--- src/rtl/fwd_stage_pipe.sv ---
// Producer side of the operand-forwarding path: EX/MEM/WB destination records,
// load-use bubble insertion and the data-memory load handshake.
package fwd_stage_pkg;
  typedef struct packed {
    logic        valid;
    logic [4:0]  rd;
    logic        rf_wr_en;
    logic        mem_read;
    logic [31:0] rd_data;
  } data_fwd_t;
endpackage

module fwd_stage_pipe
  import fwd_stage_pkg::*;
(
  input  logic        clk_i,
  input  logic        rst_i,
  input  logic        id_valid_i,
  input  logic [4:0]  id_rd_i,
  input  logic        id_rf_wr_en_i,
  input  logic        id_mem_read_i,
  input  logic        flush_i,
  input  logic        load_use_hazard_i,
  input  logic [31:0] ex_result_i,
  output data_fwd_t   ex_stage_o,
  output data_fwd_t   mem_stage_o,
  output logic        stall_id_o,
  output logic        dmem_req_o,
  output logic [31:0] dmem_addr_o,
  input  logic        dmem_rvalid_i,
  input  logic [31:0] dmem_rdata_i,
  output logic        wb_valid_o,
  output logic [4:0]  wb_rd_o,
  output logic [31:0] wb_data_o,
  output logic        wb_we_o
);

  localparam int DATA_W = 32;

  typedef enum logic {RUN = 1'b0, LD_WAIT = 1'b1} state_t;

  state_t state_q, state_d;

  logic              vld_p0, we_p0, ld_p0;
  logic [4:0]        rd_p0;
  logic              vld_p1, we_p1, ld_p1;
  logic [4:0]        rd_p1;
  logic [DATA_W-1:0] data_p1;
  logic              vld_p2, we_p2;
  logic [4:0]        rd_p2;
  logic [DATA_W-1:0] data_p2;

  logic advance;
  logic bubble;

  // x0 is hard-wired zero, so a write to it must never be forwarded.
  function automatic logic wr_qualify(input logic [4:0] rd, input logic we);
    return we & (rd != 5'd0);
  endfunction

  assign advance = (state_q == RUN);
  assign bubble  = flush_i | load_use_hazard_i;

  always_ff @(posedge clk_i) begin
    if (rst_i) state_q <= RUN;
    else       state_q <= state_d;
  end

  always_comb begin
    state_d = state_q;
    case (state_q)
      RUN:     if (vld_p0 && ld_p0) state_d = LD_WAIT;
      LD_WAIT: if (dmem_rvalid_i)   state_d = RUN;
      default: state_d = RUN;
    endcase
  end

  always_ff @(posedge clk_i) begin
    if (rst_i) begin
      vld_p0  <= 1'b0;
      rd_p0   <= '0;
      we_p0   <= 1'b0;
      ld_p0   <= 1'b0;
      vld_p1  <= 1'b0;
      rd_p1   <= '0;
      we_p1   <= 1'b0;
      ld_p1   <= 1'b0;
      data_p1 <= '0;
      vld_p2  <= 1'b0;
      rd_p2   <= '0;
      we_p2   <= 1'b0;
      data_p2 <= '0;
    end else if (advance) begin
      // MEM -> WB
      vld_p2  <= vld_p1;
      rd_p2   <= rd_p1;
      we_p2   <= we_p1;
      data_p2 <= data_p1;
      // EX -> MEM
      vld_p1  <= vld_p0;
      rd_p1   <= rd_p0;
      we_p1   <= we_p0;
      ld_p1   <= ld_p0;
      data_p1 <= ex_result_i;
      // ID -> EX
      if (bubble || !id_valid_i) begin
        vld_p0 <= 1'b0;
        rd_p0  <= '0;
        we_p0  <= 1'b0;
        ld_p0  <= 1'b0;
      end else begin
        vld_p0 <= 1'b1;
        rd_p0  <= id_rd_i;
        we_p0  <= wr_qualify(id_rd_i, id_rf_wr_en_i);
        ld_p0  <= id_mem_read_i;
      end
    end else begin
      // Load outstanding: WB emits nothing so the held MEM record retires once.
      vld_p2 <= 1'b0;
      if (flush_i) vld_p0 <= 1'b0;
      if (dmem_rvalid_i) begin
        data_p1 <= dmem_rdata_i;
        ld_p1   <= 1'b0;
      end
    end
  end

  assign ex_stage_o  = '{valid: vld_p0, rd: rd_p0, rf_wr_en: we_p0,
                         mem_read: ld_p0, rd_data: ex_result_i};
  assign mem_stage_o = '{valid: vld_p1, rd: rd_p1, rf_wr_en: we_p1,
                         mem_read: ld_p1, rd_data: data_p1};

  assign stall_id_o  = !advance | (load_use_hazard_i & advance);
  assign dmem_req_o  = (state_q == LD_WAIT);
  assign dmem_addr_o = data_p1;

  assign wb_valid_o  = vld_p2;
  assign wb_rd_o     = rd_p2;
  assign wb_data_o   = data_p2;
  assign wb_we_o     = vld_p2 & we_p2;

endmodule

--- config.mk ---
export PLATFORM = ihp-sg13g2
export DESIGN_NAME = fwd_stage_pipe
export DESIGN_NICKNAME = d
export VERILOG_FILES = /design/src/rtl/fwd_stage_pipe.sv
export SDC_FILE = /design/constraint.sdc
export NUM_CORES = 1
export LEC_CHECK = 0
export BUFFER_PORTS_ARGS = -buffer_cell sg13g2_buf_2
export CAP_MARGIN = 30
export CORE_ASPECT_RATIO = 0.7
export CORE_MARGIN = 20
export CORE_UTILIZATION = 35
export CTS_BUF_LIST = sg13g2_buf_4 sg13g2_buf_8 sg13g2_buf_16
export CTS_CLUSTER_DIAMETER = 30
export DETAILED_ROUTE_END_ITERATION = 10
export HOLD_SLACK_MARGIN = 0.03
export MAX_ROUTING_LAYER = Metal4
export PLACE_DENSITY = 0.66
export SYNTH_ARGS = -nofsm -noshare
export SYNTH_HDL_FRONTEND = slang
export SYNTH_SLANG_ARGS = --single-unit
export TNS_END_PERCENT = 5
--- constraint.sdc ---
create_clock -name clk_i -period 0.9 [get_ports clk_i]
set_input_delay 0.135 -clock clk_i [delete_from_list [all_inputs] [get_ports clk_i]]
set_output_delay 0.135 -clock clk_i [all_outputs]
set_load 0.1 [all_outputs]
==> results_dict.tcl, run 1 <==
set metrics [dict create \
    status "finished with violations" \
    violations "max-fanout violations, negative setup slack" \
    yosys.area_share.xor_xnor 0 \
    netSwitchingFraction 0.233 \
    path_clk_slew_ps 30 \
    arrival_ps 800 \
    die_h_um 167 \
    worstPathRequired_ps 760 \
    dp.cells 763 \
    hold_ws_ps 44.8 \
    combPwrFrac 0.161 \
    cts_tree "done" \
    yosys.area_share.simple 0.183 \
    drt_iter0_drc 121 \
    grt_pass1_vias 4217 \
    ioPinCount 230 \
    dpl_cell_area_mm2 0.0106 \
    numCtsBuffers 17 \
    seq_area_frac_synth 0.533 \
    drv_cap 0 \
    drive_above_1_share 0.368 \
    worstHoldPathType "in2reg" \
    num_rows 32 \
    viasPerCell 4.81 \
    cts_buffer_depth 2 \
    via_count 3856 \
    ir_drop_v 0.0113 \
    die_w_um 222 \
    n_tap_cell 0 \
    clock_sinks 88 \
    slew_violations 0 \
    grt.total_usage 0.103 \
    p_sw_uw 2630 \
    coreArea_mm2 0.0219 \
    num-nets-final 872 \
    portBuffers 229 \
    fmax_mhz 1070 \
    start_util 0.369 \
    cp_max_fo 3 \
    synth_mux_area_frac 0.0718 \
    yosysWarnings 1 \
    place_hpwl_um 17100 \
    routedWlPerCell_um 26.8 \
    drt-total-wl_um 21500 \
    critical_path_class "reg2out" \
    rsz0062_at_grt "yes" \
    ys_types 21 \
    syn_to_final_growth_pct 51.1 \
    power.leakage_uw 0.713 \
    nFillCells 1185 \
    grt_overflow 0 \
    drtPass1Iterations 4 \
    setup_viol 4 \
    antenna_cells 0 \
    worst_pin_slew_ps 235 \
    grt_pass1_wl_um 31100 \
    insertion_delay_ps 300 \
    fin_skew_ps 8.05 \
    htree_levels 4 \
    ys_ff_latch 88 \
    synth_comb_area_leader "simple AND/OR/NAND/NOR gates" \
    fin_crit_ps 937 \
    fin_ws_ps -37.0 \
    finalWeightedCongestion 0.720 \
    p_seq_frac 0.491 \
    grt_start_max_net_pins 17 \
    pwr-share-clk 0.348 \
    cp-end-kind "primary output" \
    slew_headroom 0.906 \
    synth_compound_gate_area_share 0.0980 \
    syn-instance-count 494 \
    pre_cts_ws_ps -12.4 \
    period_share 1.04 \
    start_kind "register" \
    antenna_found_initial 0 \
    cellPowerDensity_mw_per_mm2 922 \
    fp.dieArea_mm2 0.0371 \
    drv_fanout 1 \
    hold_viol 0 \
    clockRootBuffer "buf_8" \
    syn_area_per_cell_um2 16.4 \
    drc 0 \
    fin_area_mm2 0.0122 \
    final_cells 801 \
    power.internal_uw 8640 \
    syn_area_mm2 0.00809 \
    antenna_left 0 \
    final_util 0.557 \
]
cell usage in the layout (no fill, tap or decap):
cell / n
a21oi_1: 84
a22oi_1: 2
and2_2: 1
buf_1: 26
buf_16: 20
buf_2: 160
buf_4: 82
buf_8: 21
dfrbpq_1: 85
dfrbpq_2: 3
dlygate4sd3_1: 6
inv_1: 11
inv_2: 1
mux2_1: 32
nand2_1: 50
nand2b_1: 45
nand3_1: 8
nand4_1: 1
nor2_1: 35
nor2_2: 1
nor2b_1: 30
nor2b_2: 6
nor3_1: 1
nor4_1: 1
o21ai_1: 1
tiehi: 88
worst max-delay path, cell delays in order, from the launching register on:
cell and delay (ps):
dfrbpq_2 190, buf_2 80, nor2_2 80, inv_2 60, buf_16 90
layout make-up:
cell class	instances	area (um^2)	area share
Tie cell	88	639	0.0522
Inverter	4	23.6	0.00193
Multi-Input combinational cell	298	2870	0.235
Clock inverter	8	43.5	0.00356
Timing Repair Buffer	298	3580	0.293
Sequential cell	88	4320	0.353
Clock buffer	17	749	0.0613
repair_timing:
action,4_1_cts,5_1_grt
resized for setup,41,80
setup buffers,6,1
pin swaps,1,0
hold buffers,6,0
hold endpoints to repair,6,0
setup endpoints to repair,47,118
cell families (layout without fill, tap and decap cells):
| kind of cell | Yosys count | in the layout |
|---|---|---|
| multiplexers | 32 | 32 |
| AO/OA/AOI/OAI | 87 | 87 |
| buffers and inverters | 107 | 327 |
| flip-flops | 88 | 88 |
| other | 1 | 88 |
| AND/OR/NAND/NOR | 179 | 179 |
synth_stat cells (all sizes together):
cell type / instances / share of area
inv: 4 / 0.0027
and2: 1 / 0.0011
nor2: 36 / 0.033
buf: 103 / 0.11
nand2b: 45 / 0.050
a21oi: 84 / 0.094
nand2: 50 / 0.045
nor2b: 36 / 0.041
o21ai: 1 / 0.0011
dfrbpq: 88 / 0.53
mux2: 32 / 0.072
nor4: 1 / 0.0013
nand4: 1 / 0.0013
a22oi: 2 / 0.0027
nor3: 1 / 0.0011
tiehi: 1 / 0.00090
nand3: 8 / 0.0090
per-layer routing:
layer	wire, um	track usage	vias up
Metal1	-	-	2135
Metal2	12200	0.187	1686
Metal3	9080	0.119	35
Metal4	224	0	0
Metal5	0	-	-
power by group through the flow:
stage / combinational, uW / clock (uW) / sequential [uW]
after floorplan: 894 / 0 / 6000
after global placement: 1690 / 0 / 5560
after detailed placement: 1710 / 0 / 5560
after CTS: 1760 / 4020 / 5520
after global routing: 1900 / 4170 / 5540
final: 1820 / 3920 / 5530
per-stage QoR:
stage / total power, uW / setup TNS, ps
finish: 11300 / -91.2
global route: 11600 / -698
CTS: 11300 / -175
detailed placement: 7270 / -72.2
global placement: 7250 / 0
floorplan: 6900 / -302
sequential cells by signal, summed over array words and instances, names as in the netlist:
signal and count:
ld_p0 1, rd_p0 5, ld_p1 1, vld_p1 1, we_p1 1, dmem_req_o 1, wb_data_o 32, we_p2 1
dmem_addr_o 32, rd_p1 5, wb_rd_o 5, we_p0 1, vld_p0 1, wb_valid_o 1
worst paths after layout:
path | from | end | slack [ps] | cells past startpoint
max | dmem_req_o | stall_id_o | -40 | 4
max reg2reg | dmem_req_o | rd_p0[0] | -30 | 6
min | id_rd_i[0] | rd_p0[0] | 40 | 3
min reg2reg | wb_data_o[22] | wb_data_o[22] | 290 | 2
Power figures use the tool's default switching activity.
==> inputs of run 2 (changes only) <==
==> constraint.sdc (replaced) <==
create_clock -name clk_i -period 1.1 [get_ports clk_i]
set_input_delay 0.165 -clock clk_i [delete_from_list [all_inputs] [get_ports clk_i]]
set_output_delay 0.165 -clock clk_i [all_outputs]
set_load 0.1 [all_outputs]
==> results_dict.tcl, run 2 (synthesis gave the netlist of run 1 again) <==
set metrics [dict create \
    status "finished with violations" \
    violations "max-fanout violations" \
    die_h_um 167 \
    drt_iter0_drc 145 \
    timing.reg2reg.setup_slack_ps 90 \
    routedWlPerCell_um 25.5 \
    path_clk_slew_ps 30 \
    fmax_mhz 963 \
    start_kind "register" \
    drive_above_1_share 0.336 \
    via_count 3747 \
    cts_buffer_depth 2 \
    period_share 0.944 \
    total_power_uw 9110 \
    drc 0 \
    n_tap_cell 0 \
    slew_violations 0 \
    cts_hold_buf 0 \
    setup_tns_ps 0 \
    final_util 0.516 \
    grt_pass1_wl_um 29600 \
    use_metal2 0.175 \
    wl_metal2_um 11100 \
    antenna_cells 0 \
    endpoint "stall_id_o" \
    arrival_ps 870 \
    ioPinCount 230 \
    r2r_end "rd_p0[0]" \
    slew_headroom 0.908 \
    cp_max_fo 8 \
    grt_pass1_vias 4105 \
    grt_start_max_net_pins 17 \
    start_util 0.369 \
    finalWeightedCongestion 0.740 \
    r2r_start "dmem_req_o" \
    drt-total-wl_um 20200 \
    place_hpwl_um 16800 \
    die_w_um 222 \
    hold_viol 0 \
    critical_path_class "reg2out" \
    grt.total_usage 0.0985 \
    ff2ff_path_depth 6 \
    cellPowerDensity_mw_per_mm2 805 \
    grt_overflow 0 \
    portBuffers 229 \
    cp-end-kind "primary output" \
    num_rows 32 \
    startpoint "dmem_req_o" \
    num-nets-final 862 \
    mostFrequentLayoutCells "235 x buf_2, 88 x tiehi, 87 x dfrbpq_1, 84 x a21oi_1, 50 x nand2_1" \
    clock_sinks 88 \
    rsz0062_at_grt "no" \
    wl_metal4_um 67 \
    fin_skew_ps 4.46 \
    cts_tree "done" \
    dp.cells 765 \
    final_common_cell "buf_2" \
    route.metal3.wl_um 8980 \
    worst_pin_slew_ps 231 \
    fin_area_mm2 0.0113 \
    worstPathRequired_ps 940 \
    drtPass1Iterations 5 \
    ir_drop_v 0.0105 \
    htree_levels 4 \
    insertion_delay_ps 300 \
    numCtsBuffers 17 \
    antenna_found_initial 0 \
    worstHoldPathType "in2reg" \
    syn_to_final_growth_pct 39.9 \
    setup_viol 0 \
    grt_busiest_layer "Metal2" \
    power.leakage_uw 0.737 \
    drv_fanout 1 \
    dpl_cell_area_mm2 0.0105 \
    fp.dieArea_mm2 0.0371 \
    clockRootBuffer "buf_8" \
    antenna_left 0 \
    use_metal3 0.116 \
    viasPerCell 4.74 \
    fin_crit_ps 1040 \
    coreArea_mm2 0.0219 \
    drv_cap 0 \
    metal4_usage 0 \
    final_cells 791 \
]
-- run 2: changes by cell type in the layout (fill, tap and decap cells not counted), moves of 5 or more --
cell           before  now
buf_4              82    3
buf_2             160  235
buf_1              26   43
buf_8              21    6
dlygate4sd3_1       6    0
nor2b_1            30   35
nor2b_2             6    1
-- run 2: layer usage --
| layer | share of wire | vias up |
|---|---|---|
| Metal4 | 0.0033 | 0 |
| Metal2 | 0.55 | 1618 |
| Metal1 | - | 2105 |
| Metal3 | 0.44 | 24 |
| Metal5 | 0 | - |
-- run 2: worst min path at each step --
stage	start	to	slack (ps)	cells past startpoint
after floorplan	vld_p1	wb_valid_o	260	2
after global placement	wb_data_o[21]	wb_data_o[21]	280	2
after detailed placement	wb_data_o[21]	wb_data_o[21]	290	2
after CTS	id_mem_read_i	ld_p0	30	3
after global routing	id_rd_i[1]	rd_p0[1]	50	3
final	id_mem_read_i	ld_p0	60	3
-- run 2: stage by stage --
| stage | setup slack [ps] | hold WS (ps) |
|---|---|---|
| floorplan | 48.9 | 262 |
| global placement | 130 | 284 |
| detailed placement | 86.8 | 287 |
| CTS | 39.2 | 34.6 |
| global route | 1.92 | 52.6 |
| finish | 61.6 | 55.2 |
-- run 2: power breakdown --
part / switching, uW / internal (uW) / total [uW]
combinational: 1060 / 328 / 1390
sequential: 58.9 / 4450 / 4510
clock: 1010 / 2200 / 3210
total: 2130 / 6980 / 9110
-- run 2: critical path, cell delays in order, from the launching register on --
cell and delay, ps:
dfrbpq_2 240, buf_2 120, nor2_2 70, inv_2 50, buf_16 90
-- run 2: timing repair --
item,in CTS,in global routing
setup endpoints to repair,2,0
gates resized for setup,2,0
setup buffers,1,0
-- run 2: cell type report --
| type | count | area (um^2) |
|---|---|---|
| Clock buffer | 17 | 749 |
| Clock inverter | 8 | 43.5 |
| Fill cell | 1276 | 10600 |
| Inverter | 4 | 23.6 |
| Multi-Input combinational cell | 298 | 2850 |
| Sequential cell | 88 | 4310 |
| Tie cell | 88 | 639 |
| Timing Repair Buffer | 288 | 2700 |
==> inputs of run 3 (changes only) <==
--- a/config.mk
+++ b/config.mk
@@ -15,7 +15,7 @@
 export DETAILED_ROUTE_END_ITERATION = 10
 export HOLD_SLACK_MARGIN = 0.03
 export MAX_ROUTING_LAYER = Metal4
-export PLACE_DENSITY = 0.66
+export PLACE_DENSITY = 0.62
 export SYNTH_ARGS = -nofsm -noshare
 export SYNTH_HDL_FRONTEND = slang
 export SYNTH_SLANG_ARGS = --single-unit
==> results_dict.tcl, run 3 (synthesis gave the netlist of run 1 again) <==
set metrics [dict create \
    status "finished with violations" \
    violations "max-fanout violations" \
    wl_metal4_um 42 \
    portBuffers 229 \
    num-nets-final 868 \
    cp_max_fo 8 \
    grt.total_usage 0.0981 \
    cts_hold_buf 0 \
    fin_crit_ps 1020 \
    drv_cap 0 \
    grt_start_max_net_pins 17 \
    startpoint "dmem_req_o" \
    antenna_found_initial 0 \
    mostFrequentLayoutCells "236 x buf_2, 88 x tiehi, 87 x dfrbpq_1, 84 x a21oi_1, 50 x nand2_1" \
    cts_tree "done" \
    fp.dieArea_mm2 0.0371 \
    die_h_um 167 \
    place_hpwl_um 16800 \
    start_kind "register" \
    finalWeightedCongestion 0.684 \
    via_count 3786 \
    clock_sinks 88 \
    slowest_stage "dfrbpq_2" \
    viasPerCell 4.75 \
    worst_pin_slew_ps 231 \
    route.metal3.wl_um 9090 \
    n_tap_cell 0 \
    slowest_delay_ps 250 \
    worstHoldPathCells 3 \
    clockRootBuffer "buf_8" \
    ioPinCount 230 \
    period_share 0.930 \
    ff2ff_path_depth 4 \
    hp-start "id_rd_i[0]" \
    r2r_start "dmem_req_o" \
    numCtsBuffers 17 \
    critPathTopFamily "buffers and inverters" \
    syn_to_final_growth_pct 40.6 \
    htree_levels 4 \
    hold_viol 0 \
    fin_skew_ps 2.61 \
    slew_headroom 0.908 \
    highest_layer "Metal4" \
    cp-end-kind "primary output" \
    insertion_delay_ps 300 \
    num_rows 32 \
    drtPass1Iterations 4 \
    rsz0062_at_grt "no" \
    dp.cells 768 \
    wl_metal2_um 10900 \
    antenna_cells 0 \
    cp_num_buf_inv 3 \
    setup_viol 0 \
    power.leakage_uw 0.735 \
    antenna_left 0 \
    die_w_um 222 \
    final_util 0.518 \
    ir_drop_v 0.0174 \
    path_clk_slew_ps 30 \
    drt-total-wl_um 20000 \
    arrival_ps 860 \
    slew_violations 0 \
    routedWlPerCell_um 25.1 \
    total_power_uw 9110 \
    drv_fanout 1 \
    crit_chain "buf_8 > buf_4 > buf_16" \
    drive_above_1_share 0.335 \
    grt_pass1_vias 4147 \
    cts_buffer_depth 2 \
    path_depth 3 \
    final_common_cell "buf_2" \
    critical_path_class "reg2out" \
    setup_tns_ps 0 \
    coreArea_mm2 0.0219 \
    start_util 0.369 \
    worstPathRequired_ps 940 \
    drc 0 \
    cellPowerDensity_mw_per_mm2 801 \
    grt_pass1_wl_um 29700 \
    grt_overflow 0 \
    drt_iter0_drc 93 \
    final_cells 797 \
    worstHoldPathType "in2reg" \
    fmax_mhz 978 \
]
[run 3: cell types whose count changed in the layout (fill, tap and decap cells not counted)]
cell / before / now
buf_4: 3 / 2
buf_8: 6 / 7
buf_1: 43 / 48
buf_2: 235 / 236
[run 3: cell type report]
| cell class | instances | area (um^2) |
|---|---|---|
| clock buffers | 17 | 749 |
| tie cells | 88 | 639 |
| flip-flops and latches | 88 | 4310 |
| repair buffers | 294 | 2750 |
| multi-input cells | 298 | 2850 |
| fillers | 1268 | 10600 |
| inverters | 4 | 23.6 |
| clock inverters | 8 | 43.5 |
[run 3: through the flow]
step,hold slack [ps],setup WS (ps),area [um^2]
global route,33.2,6.66,11400
floorplan,262,48.9,8720
global placement,286,149,10500
detailed placement,290,108,10500
finish,52.2,77.4,11400
CTS,33.2,37.6,11300
[run 3: final timing paths]
| kind | end | slack, ps |
|---|---|---|
| worst max-delay path | dmem_req_o | 80 |
| worst min-delay path | rd_p0[0] | 50 |
| worst max register to register | wb_data_o[27] | 190 |
| worst min register to register | wb_rd_o[1] | 300 |
[run 3: routing by layer]
| metal | vias up | global-route usage |
|---|---|---|
| Metal1 | 2117 | - |
| Metal2 | 1653 | 0.171 |
| Metal3 | 16 | 0.118 |
| Metal5 | - | - |
| Metal4 | 0 | 0.000118 |
[run 3: worst register-to-register path, stage by stage (launching register included)]
cell,delay [ps]
dfrbpq_2,250
buf_1,180
buf_1,180
nand2b_1,120
a21oi_1,60
[run 3: where the power goes]
group          switching (uW)  total [uW]  internal [uW]
Clock                    1010        3210           2200
Combinational            1060        1390            334
Sequential               58.7        4510           4450
Total                    2130        9110           6980
[run 3: timing repair]
item,CTS,global route
setup endpoints to repair,2,2
hold endpoints to repair,0,0
setup buffers,0,4
pin swaps,1,1
resized for setup,2,1
